This run uses the ASAP7 PDK with modified .lib files. The gates' delay, capacitance and power values were changed, so the results differ from those of the original ASAP7. The other PDK files (.lef, .gds, wire RC) are unchanged.

$ cat src/rtl/mcc_accum.sv
// Burst accumulator: sums LEN-word bursts of unsigned 16-bit words into an
// ACC_W-bit total with a sticky overflow flag, delivered over a valid/ready result port.
module mcc_accum #(
   parameter int ACC_W = 24,
   parameter int LEN_W = 8
) (
   input  logic             clk,
   input  logic             rst,
   input  logic             start,
   input  logic [LEN_W-1:0] len,
   input  logic             in_valid,
   input  logic [15:0]      in_data,
   output logic             in_ready,
   output logic             out_valid,
   input  logic             out_ready,
   output logic [ACC_W-1:0] out_sum,
   output logic             out_ovf,
   output logic             busy,
   output logic [1:0]       fsm_state
);

   // Handshakes: a word moves when in_valid && in_ready on a rising edge; the
   // result moves when out_valid && out_ready. Neither ready depends on the valid.
   localparam int HI_W = ACC_W - 16;

   typedef enum logic [1:0] {
      IDLE = 2'd0,
      ACC  = 2'd1,
      DONE = 2'd2
   } state_t;

   state_t           state;
   state_t           next_state;
   logic [LEN_W-1:0] cnt;
   logic [ACC_W-1:0] acc;
   logic             ovf;
   logic             beat;
   logic [15:0]      lo_sum;
   logic             lo_carry;
   logic [HI_W-1:0]  hi_sum;
   logic             hi_carry;

   assign beat = (state == ACC) && in_valid;

   // Low half: explicit ripple chain, carry-in 0.
   always_comb begin
      logic c;
      c      = 1'b0;
      lo_sum = '0;
      for (int i = 0; i < 16; i++) begin
         lo_sum[i] = acc[i] ^ in_data[i] ^ c;
         c         = (acc[i] & in_data[i]) | (c & (acc[i] ^ in_data[i]));
      end
      lo_carry = c;
   end

   // Upper bits only ever increment by the low-half carry.
   assign {hi_carry, hi_sum} = {1'b0, acc[ACC_W-1:16]} + (HI_W+1)'(lo_carry);

   always_ff @(posedge clk or posedge rst) begin
      if (rst) state <= IDLE;
      else     state <= next_state;
   end

   always_comb begin
      next_state = state;
      case (state)
         IDLE: if (start) next_state = (len == '0) ? DONE : ACC;
         ACC:  if (beat && cnt == LEN_W'(1)) next_state = DONE;
         DONE: if (out_ready) next_state = IDLE;
         default: next_state = IDLE;
      endcase
   end

   always_comb begin
      in_ready  = 1'b0;
      out_valid = 1'b0;
      busy      = 1'b1;
      case (state)
         IDLE: busy      = 1'b0;
         ACC:  in_ready  = 1'b1;
         DONE: out_valid = 1'b1;
         default: busy   = 1'b0;
      endcase
   end

   always_ff @(posedge clk or posedge rst) begin
      if (rst) begin
         cnt <= '0;
         acc <= '0;
         ovf <= 1'b0;
      end else if (state == IDLE && start) begin
         cnt <= len;
         acc <= '0;
         ovf <= 1'b0;
      end else if (beat) begin
         cnt <= cnt - LEN_W'(1);
         acc <= {hi_sum, lo_sum};
         if (hi_carry) ovf <= 1'b1;
      end
   end

   assign out_sum   = acc;
   assign out_ovf   = ovf;
   assign fsm_state = state;

endmodule
$ cat config.mk
export PLATFORM = asap7
export DESIGN_NAME = mcc_accum
export DESIGN_NICKNAME = d
export VERILOG_FILES = /design/src/rtl/mcc_accum.sv
export SDC_FILE = /design/constraint.sdc
export NUM_CORES = 1
export LEC_CHECK = 0
export ABC_AREA = 1
export BC_NLDM_LIB_FILES = /design/modified/asap7sc7p5t_AO_RVT_FF_nldm_211120.lib /design/modified/asap7sc7p5t_INVBUF_RVT_FF_nldm_220122.lib /design/modified/asap7sc7p5t_OA_RVT_FF_nldm_211120.lib /design/modified/asap7sc7p5t_SIMPLE_RVT_FF_nldm_211120.lib /design/modified/asap7sc7p5t_SEQ_RVT_FF_nldm_220123.lib
export BUFFER_PORTS_ARGS = -buffer_cell BUFx2_ASAP7_75t_R
export CAP_MARGIN = 5
export CORE_MARGIN = 1.2
export CORE_UTILIZATION = 40
export CORNER = BC
export CTS_BUF_LIST = BUFx4_ASAP7_75t_R
export DETAILED_ROUTE_END_ITERATION = 12
export GPL_ROUTABILITY_DRIVEN = 1
export SYNTH_ARGS = -nofsm -noshare
export SYNTH_HDL_FRONTEND = slang
export SYNTH_SLANG_ARGS = --single-unit
$ cat constraint.sdc
# times in ps, capacitances in fF
create_clock -name clk -period 1130 [get_ports clk]
set_input_delay 226 -clock clk [delete_from_list [all_inputs] [get_ports clk]]
set_output_delay 226 -clock clk [all_outputs]
set_load 2 [all_outputs]
$ cat asap7_excerpts/config.mk
# Some lines of asap7/config.mk
# A value set with ?= is a default, which the design's own settings replace.
export DONT_USE_CELLS          = *x1p*_ASAP7* *xp*_ASAP7*
export DONT_USE_CELLS          += SDF* ICG*
export MIN_ROUTING_LAYER       ?= M2
export MIN_CLK_ROUTING_LAYER   ?= M4
export MAX_ROUTING_LAYER       ?= M7
$ cat asap7_excerpts/tech.lef
# Some lines of asap7/lef/asap7_tech_1x_201209.lef
LAYER M2
  TYPE ROUTING ;
  DIRECTION HORIZONTAL ;
  WIDTH 0.018 ;
  PITCH 0.045 0.036 ;
END M2
LAYER M3
  TYPE ROUTING ;
  DIRECTION VERTICAL ;
  PITCH 0.036 ;
  WIDTH 0.018 ;
END M3
LAYER M4
  TYPE ROUTING ;
  DIRECTION HORIZONTAL ;
  PITCH 0.048 ;
  WIDTH 0.024 ;
END M4
LAYER M5
  TYPE ROUTING ;
  DIRECTION VERTICAL ;
  PITCH 0.048 ;
  WIDTH 0.024 ;
END M5
LAYER M6
  TYPE ROUTING ;
  DIRECTION HORIZONTAL ;
  PITCH 0.064 ;
  WIDTH 0.032 ;
END M6
LAYER M7
  TYPE ROUTING ;
  DIRECTION VERTICAL ;
  PITCH 0.064 ;
  WIDTH 0.032 ;
  TYPE ROUTING ;
  DIRECTION VERTICAL ;
END M7
# Some lines of asap7/lef/asap7sc7p5t_28_R_1x_220121a.lef
SITE asap7sc7p5t
  CLASS CORE ;
  SIZE 0.054 BY 0.270 ;
END asap7sc7p5t
$ cat asap7_excerpts/setRC.tcl
# Some lines of asap7/setRC.tcl
# Resistance in kohm and capacitance in fF, per um of wire. Final timing uses extracted values instead.
set_layer_rc -layer M2 -resistance 4.62311E-02 -capacitance 1.84542E-01
set_layer_rc -layer M3 -resistance 3.63251E-02 -capacitance 1.53955E-01
set_layer_rc -layer M4 -resistance 2.03083E-02 -capacitance 1.89434E-01
set_layer_rc -layer M5 -resistance 1.93005E-02 -capacitance 1.71593E-01
set_layer_rc -layer M6 -resistance 1.18619E-02 -capacitance 1.76146E-01
set_layer_rc -layer M7 -resistance 1.25311E-02 -capacitance 1.47030E-01
set_wire_rc -signal -resistance 3.23151E-02 -capacitance 1.73323E-01
set_wire_rc -clock -resistance 5.13971E-02 -capacitance 1.44549E-01
$ cat asap7_excerpts/modified/cells.lib
/* modified .lib (not the original values) */
/* An excerpt, not the whole library; the values are the modified ones that the flow read. It holds,
   for a selection of cell families, the type with the most instances after synthesis of run 1. It
   also covers part of the worst setup path after layout of run 1. Some of that path's arcs have
   their delay table, with only the index points near the path's slews and loads. Where several
   tables fit an arc's edges, the slowest sets its delay; tables that set no delay on this path are
   left out. Further tables are examples, with their first few index points only. All files have the
   units and conditions of the first. Everything else is left out. */
/* /design/modified/asap7sc7p5t_AO_RVT_FF_nldm_211120.lib (modified) */
library (asap7sc7p5t_AO_RVT_FF_nldm_211120) {
  delay_model : table_lookup;
  capacitive_load_unit (1,ff);
  leakage_power_unit : "1pW";
  time_unit : "1ps";
  voltage_unit : "1V";
  input_threshold_pct_fall : 50;
  input_threshold_pct_rise : 50;
  nom_voltage : 0.77;
  output_threshold_pct_fall : 50;
  output_threshold_pct_rise : 50;
  slew_lower_threshold_pct_fall : 10;
  slew_lower_threshold_pct_rise : 10;
  slew_upper_threshold_pct_fall : 90;
  slew_upper_threshold_pct_rise : 90;
  lu_table_template (delay_template_7x7_x1) {
    variable_1 : input_net_transition;
    variable_2 : total_output_net_capacitance;
  }
  cell (AO21x1_ASAP7_75t_R) {
    area : 0.08748;
    pin (Y) {
      direction : output;
      function : "(A1 * A2) + (B)";
      max_capacitance : 46.08;
      timing () {
        related_pin : "A1";
        timing_sense : positive_unate;
        timing_type : combinational;
        cell_fall (delay_template_7x7_x1) {
          index_1 ("40, 80");
          index_2 ("0.72, 1.44, 2.88");
          values ( \
            "25.3461, 27.8437, 32.177", \
            "32.0404, 34.6997, 38.9643" \
          );
        }
      }
    }
    pin (A1) {
      direction : input;
      capacitance : 0.533207;
      rise_capacitance : 0.533207;
      fall_capacitance : 0.525973;
    }
    pin (A2) {
      direction : input;
      capacitance : 0.545389;
      rise_capacitance : 0.545389;
      fall_capacitance : 0.545241;
    }
    pin (B) {
      direction : input;
      capacitance : 0.545638;
      rise_capacitance : 0.539063;
      fall_capacitance : 0.545638;
    }
  }
  cell (AO22x2_ASAP7_75t_R) {
    area : 0.1458;
    leakage_power () {
      value : 69.043;
    }
    pin (Y) {
      direction : output;
      function : "(A1 * A2) + (B1 * B2)";
      max_capacitance : 92.16;
    }
    pin (A1) {
      direction : input;
      capacitance : 0.492525;
      rise_capacitance : 0.492525;
      fall_capacitance : 0.492218;
    }
    pin (A2) {
      direction : input;
      capacitance : 0.535301;
      rise_capacitance : 0.528905;
      fall_capacitance : 0.535301;
    }
    pin (B1) {
      direction : input;
      capacitance : 0.524068;
      rise_capacitance : 0.524068;
      fall_capacitance : 0.51758;
    }
    pin (B2) {
      direction : input;
      capacitance : 0.557939;
      rise_capacitance : 0.557939;
      fall_capacitance : 0.557908;
    }
  }
}
/* /design/modified/asap7sc7p5t_INVBUF_RVT_FF_nldm_220122.lib (modified) */
library (asap7sc7p5t_INVBUF_RVT_FF_nldm_211120) {
  lu_table_template (delay_template_7x7_x1) {
    variable_1 : input_net_transition;
    variable_2 : total_output_net_capacitance;
  }
  cell (BUFx2_ASAP7_75t_R) {
    area : 0.0729;
    pin (Y) {
      direction : output;
      function : "A";
      max_capacitance : 92.16;
      timing () {
        related_pin : "A";
        timing_sense : positive_unate;
        timing_type : combinational;
        cell_rise (delay_template_7x7_x1) {
          index_1 ("5, 10");
          index_2 ("1.44, 2.88");
          values ( \
            "12.7047, 14.9943", \
            "14.2312, 16.5151" \
          );
        }
      }
    }
    pin (A) {
      direction : input;
      capacitance : 0.55396;
      rise_capacitance : 0.55396;
      fall_capacitance : 0.553638;
    }
  }
  cell (BUFx3_ASAP7_75t_R) {
    area : 0.08748;
    leakage_power () {
      value : 61.3185;
    }
    pin (Y) {
      direction : output;
      function : "A";
      max_capacitance : 92.16;
    }
    pin (A) {
      direction : input;
      capacitance : 0.665772;
      rise_capacitance : 0.665631;
      fall_capacitance : 0.665772;
    }
  }
  cell (INVx1_ASAP7_75t_R) {
    area : 0.04374;
    leakage_power () {
      value : 15.6558;
    }
    pin (Y) {
      direction : output;
      function : "!A";
      max_capacitance : 46.08;
      timing () {
        related_pin : "A";
        timing_sense : negative_unate;
        timing_type : combinational;
        cell_fall (delay_template_7x7_x1) {
          index_1 ("10, 20, 40");
          index_2 ("0.72, 1.44, 2.88, 5.76, 11.52");
          values ( \
            "8.80654, 11.8257, 16.9409, 26.7822, 46.571", \
            "11.0877, 15.1387, 21.3948, 31.6613, 51.3087", \
            "13.933, 19.3949, 27.8545, 40.6024, 60.9513" \
          );
        }
      }
    }
    pin (A) {
      direction : input;
      capacitance : 0.642693;
      rise_capacitance : 0.642657;
      fall_capacitance : 0.642693;
    }
  }
}
/* /design/modified/asap7sc7p5t_OA_RVT_FF_nldm_211120.lib (modified) */
library (asap7sc7p5t_OA_RVT_FF_nldm_211120) {
  lu_table_template (delay_template_7x7_x1) {
    variable_1 : input_net_transition;
    variable_2 : total_output_net_capacitance;
  }
  cell (OAI21x1_ASAP7_75t_R) {
    area : 0.11664;
    leakage_power () {
      value : 48.5345;
    }
    pin (Y) {
      direction : output;
      function : "(!A1 * !A2) + (!B)";
      max_capacitance : 46.08;
      timing () {
        related_pin : "A1";
        timing_sense : negative_unate;
        timing_type : combinational;
        cell_rise (delay_template_7x7_x1) {
          index_1 ("5, 10, 20");
          index_2 ("0.72, 1.44");
          values ( \
            "6.48048, 8.10903", \
            "7.76009, 9.36309", \
            "9.89561, 11.8783" \
          );
        }
      }
    }
    pin (A1) {
      direction : input;
      capacitance : 1.20203;
      rise_capacitance : 1.20203;
      fall_capacitance : 1.18817;
    }
    pin (A2) {
      direction : input;
      capacitance : 1.04655;
      rise_capacitance : 1.04528;
      fall_capacitance : 1.04655;
    }
    pin (B) {
      direction : input;
      capacitance : 1.33752;
      rise_capacitance : 1.33692;
      fall_capacitance : 1.33752;
    }
  }
}
/* /design/modified/asap7sc7p5t_SIMPLE_RVT_FF_nldm_211120.lib (modified) */
library (asap7sc7p5t_SIMPLE_RVT_FF_nldm_250407) {
  lu_table_template (delay_template_7x7) {
    variable_1 : input_net_transition;
    variable_2 : total_output_net_capacitance;
  }
  power_lut_template (power_template_7x7) {
    variable_1 : input_transition_time;
    variable_2 : total_output_net_capacitance;
  }
  cell (AND2x2_ASAP7_75t_R) {
    area : 0.08748;
    cell_leakage_power : 52.092;
    leakage_power () {
      value : 52.092;
    }
    pin (Y) {
      direction : output;
      function : "(A * B)";
      max_capacitance : 92.16;
      timing () {
        related_pin : "A";
        timing_sense : positive_unate;
        timing_type : combinational;
        cell_rise (delay_template_7x7) {
          index_1 ("5, 10");
          index_2 ("1.44, 2.88, 5.76");
          values ( \
            "23.1625, 27.1286, 33.9702", \
            "24.7085, 28.6708, 35.5034" \
          );
        }
      }
    }
    pin (A) {
      direction : input;
      capacitance : 0.429801;
      rise_capacitance : 0.429801;
      fall_capacitance : 0.421219;
    }
    pin (B) {
      direction : input;
      capacitance : 0.438528;
      rise_capacitance : 0.437866;
      fall_capacitance : 0.438528;
    }
  }
  cell (FAx1_ASAP7_75t_R) {
    area : 0.20412;
    cell_leakage_power : 110.527;
    leakage_power () {
      value : 110.527;
    }
    pin (CON) {
      direction : output;
      function : "(!A * !B) + (!A * !CI) + (!B * !CI)";
      max_capacitance : 46.08;
      timing () {
        related_pin : "CI";
        timing_sense : negative_unate;
        timing_type : combinational;
        when : "(!A * B)";
        cell_rise (delay_template_7x7) {
          index_1 ("10, 20, 40, 80");
          index_2 ("0.72, 1.44, 2.88");
          values ( \
            "18.3272, 23.1332, 32.5127", \
            "22.1177, 26.9022, 36.2914", \
            "28.3362, 34.1541, 44.1018", \
            "36.7144, 44.3443, 57.2192" \
          );
        }
      }
      internal_power () {
        related_pin : "CI";
        rise_power (power_template_7x7) {
          index_1 ("5, 10");
          index_2 ("0.72, 1.44, 2.88");
          values ( \
            "0.546882, 0.550649, 0.553423", \
            "0.538834, 0.54474, 0.549842" \
          );
        }
      }
    }
    pin (SN) {
      direction : output;
      function : "(A * B * !CI) + (A * !B * CI) + (!A * B * CI) + (!A * !B * !CI)";
      max_capacitance : 46.08;
    }
    pin (A) {
      direction : input;
      capacitance : 1.40986;
      rise_capacitance : 1.40986;
      fall_capacitance : 1.40857;
    }
    pin (B) {
      direction : input;
      capacitance : 1.54697;
      rise_capacitance : 1.54471;
      fall_capacitance : 1.54697;
    }
    pin (CI) {
      direction : input;
      capacitance : 1.13939;
      rise_capacitance : 1.13784;
      fall_capacitance : 1.13939;
    }
  }
  cell (NAND2x1_ASAP7_75t_R) {
    area : 0.08748;
    cell_leakage_power : 39.4323;
    leakage_power () {
      value : 39.4323;
    }
    pin (Y) {
      direction : output;
      function : "(!A) + (!B)";
      max_capacitance : 46.08;
      timing () {
        related_pin : "A";
        timing_sense : negative_unate;
        timing_type : combinational;
        cell_fall (delay_template_7x7) {
          index_1 ("10, 20, 40");
          index_2 ("0.72, 1.44, 2.88, 5.76, 11.52");
          values ( \
            "7.04886, 8.84734, 12.0593, 18.3665, 30.8974", \
            "8.24185, 10.3164, 13.9825, 20.5345, 33.107", \
            "9.65975, 12.3026, 16.7209, 24.2001, 37.4098" \
          );
        }
      }
      internal_power () {
        related_pin : "B";
        rise_power (power_template_7x7) {
          index_1 ("5, 10");
          index_2 ("0.72, 1.44, 2.88");
          values ( \
            "0.217553, 0.237856, 0.256433", \
            "0.198421, 0.216036, 0.236525" \
          );
        }
      }
    }
    pin (A) {
      direction : input;
      capacitance : 0.927923;
      rise_capacitance : 0.927923;
      fall_capacitance : 0.898967;
    }
    pin (B) {
      direction : input;
      capacitance : 0.929273;
      rise_capacitance : 0.927888;
      fall_capacitance : 0.929273;
    }
  }
  cell (NOR2x1_ASAP7_75t_R) {
    area : 0.08748;
    cell_leakage_power : 27.5237;
    leakage_power () {
      value : 27.5237;
    }
    pin (Y) {
      direction : output;
      function : "(!A * !B)";
      max_capacitance : 46.08;
    }
    pin (A) {
      direction : input;
      capacitance : 0.849763;
      rise_capacitance : 0.821145;
      fall_capacitance : 0.849763;
    }
    pin (B) {
      direction : input;
      capacitance : 0.861268;
      rise_capacitance : 0.861268;
      fall_capacitance : 0.859739;
    }
  }
  cell (NOR3x1_ASAP7_75t_R) {
    area : 0.16038;
    pin (Y) {
      direction : output;
      function : "(!A * !B * !C)";
      max_capacitance : 46.08;
      timing () {
        related_pin : "A";
        timing_sense : negative_unate;
        timing_type : combinational;
        cell_rise (delay_template_7x7) {
          index_1 ("20, 40, 80");
          index_2 ("2.88, 5.76");
          values ( \
            "20.878, 30.404", \
            "26.0976, 37.6283", \
            "32.9949, 47.7876" \
          );
        }
      }
    }
    pin (A) {
      direction : input;
      capacitance : 1.11948;
      rise_capacitance : 1.11948;
      fall_capacitance : 1.11581;
    }
    pin (B) {
      direction : input;
      capacitance : 1.08926;
      rise_capacitance : 1.05083;
      fall_capacitance : 1.08926;
    }
    pin (C) {
      direction : input;
      capacitance : 1.05862;
      rise_capacitance : 1.016;
      fall_capacitance : 1.05862;
    }
  }
  cell (OR4x1_ASAP7_75t_R) {
    area : 0.10206;
    cell_leakage_power : 58.7295;
    leakage_power () {
      value : 58.7295;
    }
    pin (Y) {
      direction : output;
      function : "(A) + (B) + (C) + (D)";
      max_capacitance : 46.08;
      timing () {
        related_pin : "A";
        timing_sense : positive_unate;
        timing_type : combinational;
        cell_rise (delay_template_7x7) {
          index_1 ("5, 10, 20");
          index_2 ("0.72, 1.44");
          values ( \
            "10.8746, 13.1199", \
            "12.4284, 14.6764", \
            "14.5703, 16.8631" \
          );
        }
      }
    }
    pin (A) {
      direction : input;
      capacitance : 0.512405;
      rise_capacitance : 0.512405;
      fall_capacitance : 0.511196;
    }
    pin (B) {
      direction : input;
      capacitance : 0.478643;
      rise_capacitance : 0.469672;
      fall_capacitance : 0.478643;
    }
    pin (C) {
      direction : input;
      capacitance : 0.477621;
      rise_capacitance : 0.467739;
      fall_capacitance : 0.477621;
    }
    pin (D) {
      direction : input;
      capacitance : 0.491746;
      rise_capacitance : 0.481003;
      fall_capacitance : 0.491746;
    }
  }
  cell (TIEHIx1_ASAP7_75t_R) {
    area : 0.04374;
    cell_leakage_power : 0.492962;
    leakage_power () {
      value : 0.492962;
    }
    pin (H) {
      direction : output;
      function : "1";
    }
  }
  cell (XOR2x2_ASAP7_75t_R) {
    area : 0.16038;
    cell_leakage_power : 132.485;
    leakage_power () {
      value : 132.485;
    }
    pin (Y) {
      direction : output;
      function : "(A * !B) + (!A * B)";
      max_capacitance : 92.16;
      timing () {
        related_pin : "A";
        timing_sense : non_unate;
        timing_type : combinational;
        cell_rise (delay_template_7x7) {
          index_1 ("5, 10, 20");
          index_2 ("1.44, 2.88");
          values ( \
            "29.808, 33.1441", \
            "31.7015, 35.0429", \
            "34.9945, 38.3386" \
          );
        }
      }
    }
    pin (A) {
      direction : input;
      capacitance : 0.995826;
      rise_capacitance : 0.918719;
      fall_capacitance : 0.995826;
    }
    pin (B) {
      direction : input;
      capacitance : 1.08174;
      rise_capacitance : 1.08174;
      fall_capacitance : 1.0752;
    }
  }
}
/* /design/modified/asap7sc7p5t_SEQ_RVT_FF_nldm_220123.lib (modified) */
library (asap7sc7p5t_SEQ_RVT_FF_nldm_220123) {
  lu_table_template (delay_template_7x7) {
    variable_1 : input_net_transition;
    variable_2 : total_output_net_capacitance;
  }
  power_lut_template (passive_power_template_7x1) {
    variable_1 : input_transition_time;
  }
  cell (DFFASRHQNx1_ASAP7_75t_R) {
    area : 0.37908;
    leakage_power () {
      value : 183.044;
    }
    pin (QN) {
      direction : output;
      function : "IQN";
      max_capacitance : 46.08;
      timing () {
        related_pin : "CLK";
        timing_sense : non_unate;
        timing_type : rising_edge;
        cell_rise (delay_template_7x7) {
          index_1 ("5, 10, 20");
          index_2 ("0.72, 1.44");
          values ( \
            "45.8104, 50.19", \
            "47.6892, 52.0812", \
            "51.0468, 55.4394" \
          );
        }
      }
    }
    pin (CLK) {
      direction : input;
      capacitance : 0.377364;
      rise_capacitance : 0.377364;
      fall_capacitance : 0.377219;
      internal_power () {
        when : "(!D * !RESETN * !SETN * !QN)";
        rise_power (passive_power_template_7x1) {
          index_1 ("5, 10");
          values ( \
            "0.32781, 0.323067" \
          );
        }
      }
    }
    pin (D) {
      direction : input;
      capacitance : 0.467572;
      rise_capacitance : 0.467572;
      fall_capacitance : 0.465383;
    }
    pin (RESETN) {
      direction : input;
      capacitance : 0.602182;
      rise_capacitance : 0.602182;
      fall_capacitance : 0.600227;
    }
    pin (SETN) {
      direction : input;
      capacitance : 0.873345;
      rise_capacitance : 0.871582;
      fall_capacitance : 0.873345;
    }
    ff (IQN,IQNN) {
      clear : "!SETN";
      clocked_on : "CLK";
      next_state : "!D";
      preset : "!RESETN";
    }
  }
}
# results with the modified .lib
**Cells and area after synthesis of run 1, for the excerpt's cell types**

Cells by type:

| cell type | count | total area (µm²) |
|---|---|---|
| INVx1 | 63 | 2.756 |
| DFFASRHQNx1 | 35 | 13.268 |
| NAND2x1 | 33 | 2.887 |
| OAI21x1 | 19 | 2.216 |
| NOR2x1 | 18 | 1.575 |
| FAx1 | 15 | 3.062 |
| AO22x2 | 10 | 1.458 |
| NOR3x1 | 3 | 0.481 |
| AO21x1 | 3 | 0.262 |
| BUFx3 | 3 | 0.262 |
| XOR2x2 | 2 | 0.321 |
| BUFx2 | 2 | 0.146 |
| OR4x1 | 1 | 0.102 |
| AND2x2 | 1 | 0.087 |
| TIEHIx1 | 1 | 0.044 |
| types not in the excerpt (16) | 43 | 5.249 |
| total | 252 | 34.176 |

**Slew, load and delay along the final worst setup path of run 1**

Extracted parasitics: loads include the wires, and delays are computed at the effective capacitance, not at the whole load.

- Path type: input to register
- Arrival at the input port: 226.0 ps

Arc by arc:

| cell type | pins | edge in and out | input wire delay (ps) | slew at the input (ps) | load (fF) | cell delay (ps) |
|---|---|---|---|---|---|---|
| BUFx2 | A -> Y | rise -> rise | 0.0 | 0.1 | 2.70 | 13.0 |
| NAND2x1 | A -> Y | rise -> fall | 0.6 | 11.5 | 2.31 | 11.0 |
| FAx1 | CI -> CON | fall -> rise | 0.1 | 19.3 | 0.76 | 22.1 |
| INVx1 | A -> Y | rise -> fall | 0.1 | 34.8 | 1.22 | 16.7 |
| FAx1 | CI -> CON | fall -> rise | 0.1 | 20.6 | 0.83 | 23.0 |
| INVx1 | A -> Y | rise -> fall | 0.1 | 35.6 | 1.18 | 16.6 |
| FAx1 | CI -> CON | fall -> rise | 0.1 | 20.5 | 0.69 | 22.1 |
| INVx1 | A -> Y | rise -> fall | 0.0 | 34.6 | 1.17 | 16.3 |
| FAx1 | CI -> CON | fall -> rise | 0.1 | 20.1 | 0.70 | 22.0 |
| INVx1 | A -> Y | rise -> fall | 0.0 | 34.5 | 1.32 | 17.3 |
| FAx1 | CI -> CON | fall -> rise | 0.1 | 21.4 | 0.66 | 22.2 |
| INVx1 | A -> Y | rise -> fall | 0.0 | 33.9 | 1.31 | 17.1 |
| (+12 left out) | - | - | - | - | - | - |
| FAx1 | CI -> CON | fall -> rise | 0.1 | 20.9 | 0.66 | 22.0 |
| INVx1 | A -> Y | rise -> fall | 0.0 | 34.0 | 1.17 | 16.2 |
| FAx1 | CI -> CON | fall -> rise | 0.1 | 20.0 | 0.68 | 21.8 |
| INVx1 | A -> Y | rise -> fall | 0.0 | 34.1 | 1.22 | 16.5 |
| FAx1 | CI -> CON | fall -> rise | 0.1 | 20.4 | 0.71 | 22.2 |
| INVx1 | A -> Y | rise -> fall | 0.0 | 34.5 | 1.33 | 17.4 |
| FAx1 | CI -> CON | fall -> rise | 0.1 | 21.5 | 0.67 | 22.3 |
| INVx1 | A -> Y | rise -> fall | 0.0 | 34.6 | 2.97 | 26.4 |
| NOR3x1 | A -> Y | fall -> rise | 0.3 | 33.7 | 3.47 | 26.5 |
| NAND2x1 | A -> Y | rise -> fall | 0.3 | 39.3 | 4.05 | 19.5 |
| AO21x1 | A1 -> Y | fall -> fall | 0.2 | 41.4 | 1.13 | 26.9 |
| NOR2x1 | B -> Y | fall -> rise | 0.1 | 12.0 | 0.57 | 9.0 |

- Data arrival time: 933.1 ps
- Data required time: 1152.4 ps
- Path slack: 219.3 ps

# results with the modified .lib
==> results of run 1 <==
-- cell usage after synthesis (2+ instances only) --
master	instances
DFFASRHQNx1	35
BUFx2	2
BUFx3	3
NAND2x2	4
NOR2x1	18
FAx1	15
XOR2x2	2
AO22x2	10
AO21x1	3
AO21x2	2
OAI21x1	19
NOR3x1	3
INVx1	63
AO22x1	5
NAND3x1	2
OA21x2	12
AOI22x1	2
NAND2x1	33
NOR2x2	7
-- logic make-up after synthesis --
| family | Yosys count |
|---|---|
| compound gates | 55 |
| xor+xnor | 3 |
| fa+ha+maj | 15 |
| buf+inv | 71 |
| flops | 35 |
| other cells | 1 |
| simple gates | 72 |
-- area by class of cell --
type | instances | area, sq um
Fill cell | 497 | 39.6
Clock buffer | 6 | 0.612
Multi-Input combinational cell | 145 | 17.4
Tie cell | 35 | 1.53
Sequential cell | 35 | 13.3
Clock inverter | 2 | 0.0875
Inverter | 66 | 3.02
Timing Repair Buffer | 59 | 4.32
Tap cell | 66 | 1.92
-- state kept, by name (all words and copies together) (netlist names) --
register   cells
out_sum       24
cnt            8
out_ovf        1
fsm_state      2
-- path summary, 6_finish.rpt --
kind / from / end / slack, ps / cells past startpoint
worst max-delay path: in_data[0] / out_sum[18]$_DFFE_PP0P_ / 219 / 36
worst min-delay path: out_ovf$_DFFE_PP0P_ / out_ovf$_DFFE_PP0P_ / 44 / 1
worst max register to register: out_sum[0]$_DFFE_PP0P_ / out_sum[18]$_DFFE_PP0P_ / 340 / 36
worst min register to register: out_ovf$_DFFE_PP0P_ / out_ovf$_DFFE_PP0P_ / 44 / 1
max in group asynchronous: rst / out_sum[11]$_DFFE_PP0P_ / 906 / 3
min in group asynchronous: rst / cnt[7]$_DFFE_PP0P_ / 205 / 3
-- power by group through the flow --
stage	clock, W	sequential (W)	combinational [W]
after floorplan	0	0.0000814	0.000119
after global placement	0	0.0000831	0.000147
after detailed placement	0	0.0000833	0.000148
after CTS	0.0000315	0.0000824	0.000148
after global routing	0.0000327	0.0000837	0.000155
final	0.0000309	0.0000822	0.000146
-- layer usage --
layer	vias up	global-route usage [%]
M6	0	0
M2	1267	13.9
M7	-	0
M3	94	11.9
M5	0	1.91
M1	890	-
M4	28	2.47
-- cell usage in the layout (no fill, tap or decap), types with 2 or more instances in the layout --
cell and n:
INVx1 65, NAND2x2 4, NOR2x1 18, NOR2x2 7, XOR2x2 2, BUFx4 6, FAx1 15, AO21x2 2
AO21x1 3, NAND2x1 33, AOI22x1 2, OAI21x1 19, NAND3x1 2, TIEHIx1 35, NOR3x1 3, AO22x2 10
OA21x2 12, AO22x1 5, DFFASRHQNx1 35, BUFx2 58
-- metrics by stage --
| step | cells | total power [W] |
|---|---|---|
| floorplan | 286 | 0.000200 |
| global placement | 406 | 0.000230 |
| detailed placement | 406 | 0.000231 |
| CTS | 414 | 0.000262 |
| global route | 414 | 0.000272 |
| finish | 414 | 0.000259 |
-- worst max-delay path, delay by kind of cell --
kind	cells	cell delay, ps
AOI/OAI and AO/OA	1	27
adders and majority gates	15	335
buffers and inverters	16	275
and+or+nand+nor	4	66
==> flow_metrics.tcl, run 1 <==
set metrics [dict create \
    status "finished, final reports clean" \
    pin_count 59 \
    tns_ps 0 \
    worst-endpoint-required_ps 1152 \
    top_layer "M5" \
    hold_viol 0 \
    slew_headroom_pct 66.2 \
    skew_ps 2.59 \
    cts_tree "done" \
    synth_area_leaders "DFFASRHQNx1, FAx1, NAND2x1, INVx1, OAI21x1" \
    crit_path_end_kind "flip-flop" \
    ys_ff_latch 35 \
    coreArea_sq_um 81.8 \
    rsz0062_at_grt "false" \
    m3RoutedLength_microns 299 \
    yosys.area_share.adder_pct 8.96 \
    power_frac_seq_pct 31.7 \
    cts_post_setup_buffers_inserted 0 \
    yosysTopAreaCell "DFFASRHQNx1" \
    peakVddDrop_mv 1.19 \
    setup_violations 0 \
    power_density_mw_per_mm2 6150 \
    wl_per_cell_microns 1.57 \
    ctsResizeCount 0 \
    fin_crit_sh_pct 80.6 \
    drive_gt1_share_pct 31.0 \
    synthFlopType "DFFASRHQNx1" \
    drv_cap 0 \
    clk_latency_ps 39 \
    drcViolationCount 0 \
    final_core_util_pct 51.6 \
    path_max_fanout 5 \
    crit_slowest_cell "AO21x1" \
    place_congestion 0.520 \
    grtUsageTotal_pct 6.16 \
    synth_compound_area_share_pct 19.2 \
    die_h_microns 11.6 \
    switchingPower_w 0.000106 \
    timing.critical_path.slowest_cell_delay_ps 27 \
    syn_area_per_cell_sq_um 0.136 \
    fp.dieArea_sq_um 136 \
    syn_inst 252 \
    synth_cell_types 31 \
    antenna_cells 0 \
    critPathLaunchType "input pin" \
    internal_power_w 0.000153 \
    fin_crit_ps 911 \
    ys_seq_area_share_pct 38.8 \
    postSynth.asyncResetShare_pct 100 \
    htree_num_levels 2 \
    clk_pin_slew_ps 14 \
    p_leak_nw 12.4 \
    clockRootBuffer "BUFx4" \
    first_pass_iters 3 \
    hp-class "reg -> reg" \
    hold_slack_ps 44.0 \
    fp.dieW_microns 11.6 \
    crit_type "in -> reg" \
    grt_pass1_wl_mm 1.08 \
    wirelength_m2_microns 257 \
    drtIter0Drc 25 \
    yosys.area_share.simple_pct 21.4 \
    dr_wl_m4_microns 64 \
    final_area_sq_um 42.2 \
    synth_xor_area_share_pct 1.41 \
    clock-sinks 35 \
    combPwrFrac_pct 56.4 \
    final_nets 391 \
    postRouteAntennaNets 0 \
    clockBufferDepth 2 \
    yosysTopAreaCellShare_pct 38.8 \
    port-buffer-count 58 \
    dp.final_hpwl_microns 511 \
    cp_data_arrival_time_ps 933 \
    grt_pass1_vias 2349 \
    netlist_area_sq_um 34.2 \
    slew_violations 0 \
    start_util_pct 41.8 \
    tightest_slew_ps 108 \
    dpl_cell_area_sq_um 41.5 \
    cts_buffers 5 \
    vias 2279 \
    switching_share_pct 40.9 \
    ys_warn_count 1 \
    floorplan.rows 33 \
    synth_comb_area_leader "simple AND/OR/NAND/NOR gates" \
    grt_overflow 0 \
    post-place-ws_ps 167 \
    grt_max_degree 36 \
    postCtsHoldBufs 0 \
    vias_per_cell 5.50 \
    max_freq_ghz 1.10 \
    fin_ws_ps 219 \
    drt_wl_total_microns 648 \
    syn2layout_area_growth_pct 23.5 \
    power_frac_clock_pct 11.9 \
]
No activity file was read; power rests on OpenSTA's default activity.
==> run 2: changes to the inputs <==
Settings changed: ABC_AREA 1 to 0, PLACE_DENSITY set to 0.66.
Clock period 1130 ps to 780 ps, I/O delays scaled along.
# results with the modified .lib
==> run 2 against run 1 <==
Effect of this change:
- the run now ends with negative setup slack unresolved
- utilization is 0.97 points lower
- largest power group unchanged
- non-clock buffer count is 4 higher
- critical endpoint is now out_sum[23]$_DFFE_PP0P_
- clock-buffer cell count is 1 lower
- synthesized area is 7.8% lower
- register-to-register slack worse by 360 ps
- worst setup slack worse by 280 ps
- highest routed layer unchanged
- largest cell class unchanged
- combinational power is 25% higher
==> flow_metrics.tcl, run 2 <==
set metrics [dict create \
    status "finished with violations" \
    failed_checks "negative setup slack" \
    fin_crit_sh_pct 107 \
    port-buffer-count 58 \
    worst-path-buf-inv 16 \
    layout_commonest_cell "INVx1" \
    vias 2232 \
    floorplan.rows 32 \
    synth_area_leaders "DFFASRHQNx1, FAx1, INVx1, AO32x1, BUFx2" \
    power_density_mw_per_mm2 8910 \
    start_util_pct 41.4 \
    fp.dieW_microns 11.3 \
    clk_pin_slew_ps 13 \
    die_h_microns 11.3 \
    setup_violations 9 \
    drt_wl_total_microns 621 \
    largest_reg_flops 24 \
    fin_crit_ps 837 \
    coreArea_sq_um 76.0 \
    pin_count 59 \
    fillers 443 \
    grt_max_degree 36 \
    first_pass_iters 4 \
    worst-endpoint-required_ps 812 \
    netlist_area_sq_um 31.5 \
    hold_viol 0 \
    ys_ff_latch 35 \
    yosys.area_share.adder_pct 9.72 \
    peakVddDrop_mv 1.63 \
    synth_compound_area_share_pct 16.8 \
    rsz0062_at_grt "true" \
    vias_per_cell 5.95 \
    crit_path_end_kind "flip-flop" \
    fin_ws_ps -57.3 \
    synth_commonest_cells "INVx1, DFFASRHQNx1, BUFx2" \
    cp_data_arrival_time_ps 870 \
    ys_warn_count 1 \
    final_area_sq_um 38.5 \
    antenna_cells 0 \
    crit_family "adder cells" \
    layout_common_cells "INVx1, BUFx2, DFFASRHQNx1, TIEHIx1, AO32x1" \
    cp_common_cell "FAx1" \
    ys_seq_area_share_pct 42.1 \
    fp.dieArea_sq_um 127 \
    cts_tree "done" \
    synth_xor_area_share_pct 2.08 \
    yosysTopAreaCell "DFFASRHQNx1" \
    final_nets 355 \
    syn_inst 235 \
    grt_pass1_wl_mm 1.01 \
    postRouteAntennaNets 0 \
    synthFlopType "DFFASRHQNx1" \
    syn2layout_area_growth_pct 22.2 \
    clockRootBuffer "BUFx4" \
    postCtsHoldBufs 0 \
    path_max_fanout 6 \
    crit_slowest_cell "OR4x1" \
    timing.critical_path.slowest_cell_delay_ps 36 \
    p_leak_nw 11.9 \
    yosys.area_share.simple_pct 13.5 \
    drtIter0Drc 58 \
    synth_comb_area_leader "compound AO/OA/AOI/OAI gates" \
    dpl_cell_area_sq_um 37.4 \
    dp.final_hpwl_microns 468 \
    final_core_util_pct 50.6 \
    crit_type "in -> reg" \
    synth_cell_types 32 \
    grtUsageTotal_pct 6.22 \
    hp-class "reg -> reg" \
    slew_violations 0 \
    drv_cap 0 \
    postSynth.asyncResetShare_pct 100 \
    place_congestion 0.538 \
    htree_num_levels 2 \
    drcViolationCount 0 \
    tightest_slew_ps 257 \
    critPathLaunchType "input pin" \
    drive_gt1_share_pct 30.5 \
    slew_headroom_pct 19.6 \
    grt_overflow 0 \
    max_freq_ghz 1.19 \
    yosysTopAreaCellShare_pct 42.1 \
    grt_pass1_vias 2208 \
    clk_latency_ps 39 \
    yosysMostFrequentCell "INVx1" \
    cts_buffers 5 \
    clock-sinks 35 \
    syn_area_per_cell_sq_um 0.134 \
    skew_ps 2.23 \
    clockBufferDepth 2 \
    wl_per_cell_microns 1.66 \
]
run 2: worst register-to-register path, delay by kind of cell, from the launching register on:
family                   cells  stage delay (ps)
buffers and inverters       16              285
adder cells (fa/ha/maj)     15              343
flip-flops                   1               60
AND/OR/NAND/NOR              5              107
run 2: per-stage QoR:
stage	setup slack (ps)	TNS, ps	power [W]	cells	hold slack [ps]
2_1_floorplan	-53.5	-299	0.000294	269	42.6
3_3_place_gp	-102	-833	0.000303	366	44.1
3_5_place_dp	-108	-892	0.000305	366	44.6
4_1_cts	-63.9	-499	0.000345	375	44.9
5_1_grt	-96.5	-814	0.000359	375	46.8
6_report	-57.3	-427	0.000343	375	44.9
run 2: path summary, 6_finish.rpt:
kind,startpoint,end,slack [ps],cells after the start
hold reg to reg,out_ovf$_DFFE_PP0P_,out_ovf$_DFFE_PP0P_,45,1
min in group asynchronous,rst,cnt[2]$_DFFE_PP0P_,178,2
setup / recovery,in_data[0],out_sum[23]$_DFFE_PP0P_,-57,36
hold / removal,out_ovf$_DFFE_PP0P_,out_ovf$_DFFE_PP0P_,45,1
max in group asynchronous,rst,out_sum[15]$_DFFE_PP0P_,567,2
setup reg to reg,out_sum[0]$_DFFE_PP0P_,out_sum[23]$_DFFE_PP0P_,-21,36
run 2: cells by family (layout without fill, tap and decap cells):
| group | count (synthesis) | count (layout) |
|---|---|---|
| AND/OR/NAND/NOR | 42 | 42 |
| other | 1 | 35 |
| flip-flops | 35 | 35 |
| AO/OA/AOI/OAI | 46 | 46 |
| buffers and inverters | 92 | 134 |
| XOR/XNOR | 4 | 4 |
| adder cells (fa/ha/maj) | 15 | 15 |
run 2: report_power, final:
part,internal (W),switching (W)
registers,0.0000923,0.0000278
clock network,0.0000221,0.0000181
logic,0.0000990,0.0000836
total,0.000213,0.000129
run 2: routing by layer:
metal / vias up / track usage (%) / share of wire (%) / wire (microns)
M1: 829 / - / - / -
M2: 1235 / 13.6 / 38 / 234
M3: 125 / 11.8 / 46 / 285
M4: 43 / 2.22 / 9.2 / 57
M5: 0 / 2.99 / 6.9 / 43
M6: 0 / 0 / 0 / 0
M7: - / 0 / 0 / 0
run 2: layout make-up:
| class | instances | area [sq um] | area share (%) |
|---|---|---|---|
| Multi-Input combinational cell | 107 | 13.3 | 34.6 |
| Sequential cell | 35 | 13.3 | 34.5 |
| Timing Repair Buffer | 63 | 5.02 | 13.0 |
| Inverter | 64 | 2.87 | 7.46 |
| Tap cell | 64 | 1.87 | 4.85 |
| Tie cell | 35 | 1.53 | 3.98 |
| Clock buffer | 5 | 0.510 | 1.33 |
| Clock inverter | 2 | 0.102 | 0.265 |
run 2: repair_timing:
| action | in CTS | in global routing |
|---|---|---|
| setup buffers | 2 | 0 |
| pin swaps | 0 | 1 |
| setup endpoints to repair | 9 | 10 |
| endpoints found under the hold margin | 0 | 0 |
| gates resized for setup | 7 | 0 |
==> run 3: changes to the inputs <==
Settings changed: CORE_UTILIZATION 40 to 56, PLACE_DENSITY 0.66 to 0.83.
Clock period 780 ps to 930 ps, I/O delays scaled along.
# results with the modified .lib
==> run 3 against run 2 <==
Effect of this change:
- the flow now finishes without violations
- wire length shrank 0.32%
- hold slack is essentially flat
- largest cell class is now registers
- non-clock buffer count shrank 4
- critical path type unchanged
==> flow_metrics.tcl, run 3 (same netlist as run 2, synthesis figures left out) <==
set metrics [dict create \
    slew_violations 0 \
    clockBufferDepth 2 \
    floorplan.rows 27 \
    p_leak_nw 11.3 \
    pin_count 59 \
    busiest_layer "M2" \
    grt_max_degree 36 \
    tightest_slew_ps 255 \
    critPathLaunchType "input pin" \
    place_congestion 0.554 \
    timing.critical_path.slowest_cell_delay_ps 37 \
    clk_pin_slew_ps 15 \
    grt_pass1_vias 2243 \
    vias_per_cell 6.36 \
    use_m3_pct 16.2 \
    clockRootBuffer "BUFx4" \
    layout_common_cells "INVx1, BUFx2, DFFASRHQNx1, TIEHIx1, AO32x1" \
    fp.dieW_microns 9.90 \
    setup_violations 0 \
    cts_buffers 5 \
    power_density_mw_per_mm2 7720 \
    drt_wl_total_microns 619 \
    drtIter0Drc 37 \
    largest_reg_flops 24 \
    fin_crit_ps 884 \
    r2r_start "out_sum[0]$_DFFE_PP0P_" \
    first_pass_iters 2 \
    die_h_microns 9.90 \
    m2_usage_pct 16.8 \
    wl_per_cell_microns 1.71 \
    drcViolationCount 0 \
    max_freq_ghz 1.13 \
    ff2ff_setup_slack_ps 119 \
    min_from "out_ovf$_DFFE_PP0P_" \
    postRouteAntennaNets 0 \
    worst-endpoint-required_ps 964 \
    fin_crit_sh_pct 95.0 \
    slew_headroom_pct 20.4 \
    dp.final_hpwl_microns 478 \
    crit_path_end_kind "flip-flop" \
    htree_num_levels 2 \
    grtUsageTotal_pct 8.09 \
    power_frac_seq_pct 34.9 \
    ctsResizeCount 0 \
    crit_slowest_cell "OR4x1" \
    coreArea_sq_um 54.3 \
    vias 2302 \
    antenna_cells 0 \
    hold_viol 0 \
    fp.dieArea_sq_um 98.0 \
    rsz0062_at_grt "false" \
    drive_gt1_share_pct 29.5 \
    cp_data_arrival_time_ps 918 \
    peakVddDrop_mv 1.38 \
    clk_latency_ps 40 \
    layout_commonest_cell "INVx1" \
    port-buffer-count 58 \
    switchingPower_w 0.000111 \
    final_nets 351 \
    hold_slack_ps 44.9 \
    power_frac_clock_pct 12.2 \
    switching_share_pct 38.3 \
    clock-sinks 35 \
    combPwrFrac_pct 52.9 \
    hp-class "reg -> reg" \
    grtUsagem4_pct 3.29 \
    grt_pass1_wl_mm 1.03 \
    final_core_util_pct 69.0 \
    cts_post_setup_buffers_inserted 0 \
    cp_common_cell "FAx1" \
    skew_ps 2.62 \
    syn2layout_area_growth_pct 19.0 \
    path_max_fanout 8 \
    drv_cap 0 \
    postCtsHoldBufs 0 \
    status "finished, final reports clean" \
    start_util_pct 58.0 \
    grt_overflow 0 \
    cts_tree "done" \
    internal_power_w 0.000179 \
    crit_type "in -> reg" \
    critPathLaunch "in_data[0]" \
    tns_ps 0 \
]
[run 3: cell count changes in the layout (fill, tap and decap cells not counted), sizes merged]
cell / change
BUF: -4
INV: +1
[run 3: layout make-up]
type	count	area [sq um]
multi-input combinational	107	13.3
clock buffer	5	0.510
timing repair buffer	59	4.33
inverter	64	2.86
tie	35	1.53
fill	310	16.8
clock inverter	3	0.160
tap	54	1.57
sequential	35	13.3
[run 3: final timing paths]
check / end / cells past startpoint
worst max-delay path: out_sum[23]$_DFFE_PP0P_ / 36
worst min-delay path: out_ovf$_DFFE_PP0P_ / 1
worst max register to register: out_sum[23]$_DFFE_PP0P_ / 36
worst min register to register: out_ovf$_DFFE_PP0P_ / 1
max in group asynchronous: out_sum[2]$_DFFE_PP0P_ / 2
min in group asynchronous: cnt[5]$_DFFE_PP0P_ / 2
[run 3: power groups by stage]
stage                     clock network [W]  logic, W  registers [W]
after CTS                         0.0000355  0.000154       0.000101
after floorplan                           0  0.000151      0.0000957
after global placement                    0  0.000151       0.000101
final                             0.0000354  0.000153       0.000101
after global routing              0.0000373  0.000162       0.000103
after detailed placement                  0  0.000153       0.000102
[run 3: stage by stage]
step                      instance area [sq um]  power [W]  std cells  setup WS, ps
after CTS                                  37.5   0.000290        362          38.0
final                                      37.5   0.000290        362          46.3
after floorplan                            33.0   0.000247        269          61.9
after detailed placement                   36.8   0.000255        354         -1.13
after global placement                     36.8   0.000252        354          13.7
after global routing                       37.5   0.000302        362        0.0978
[run 3: per-layer routing]
metal,part of all wire (%),wire length (microns),vias up
M1,-,-,822
M2,33,203,1272
M3,50,311,165
M4,10,63,43
M5,6.5,40,0
M6,0,0,0
M7,0,0,-
[run 3: worst max-delay path, delay by kind of cell]
family	cells	cell delay [ps]
buf+inv	16	274
fa+ha+maj	15	347
simple gates	5	107
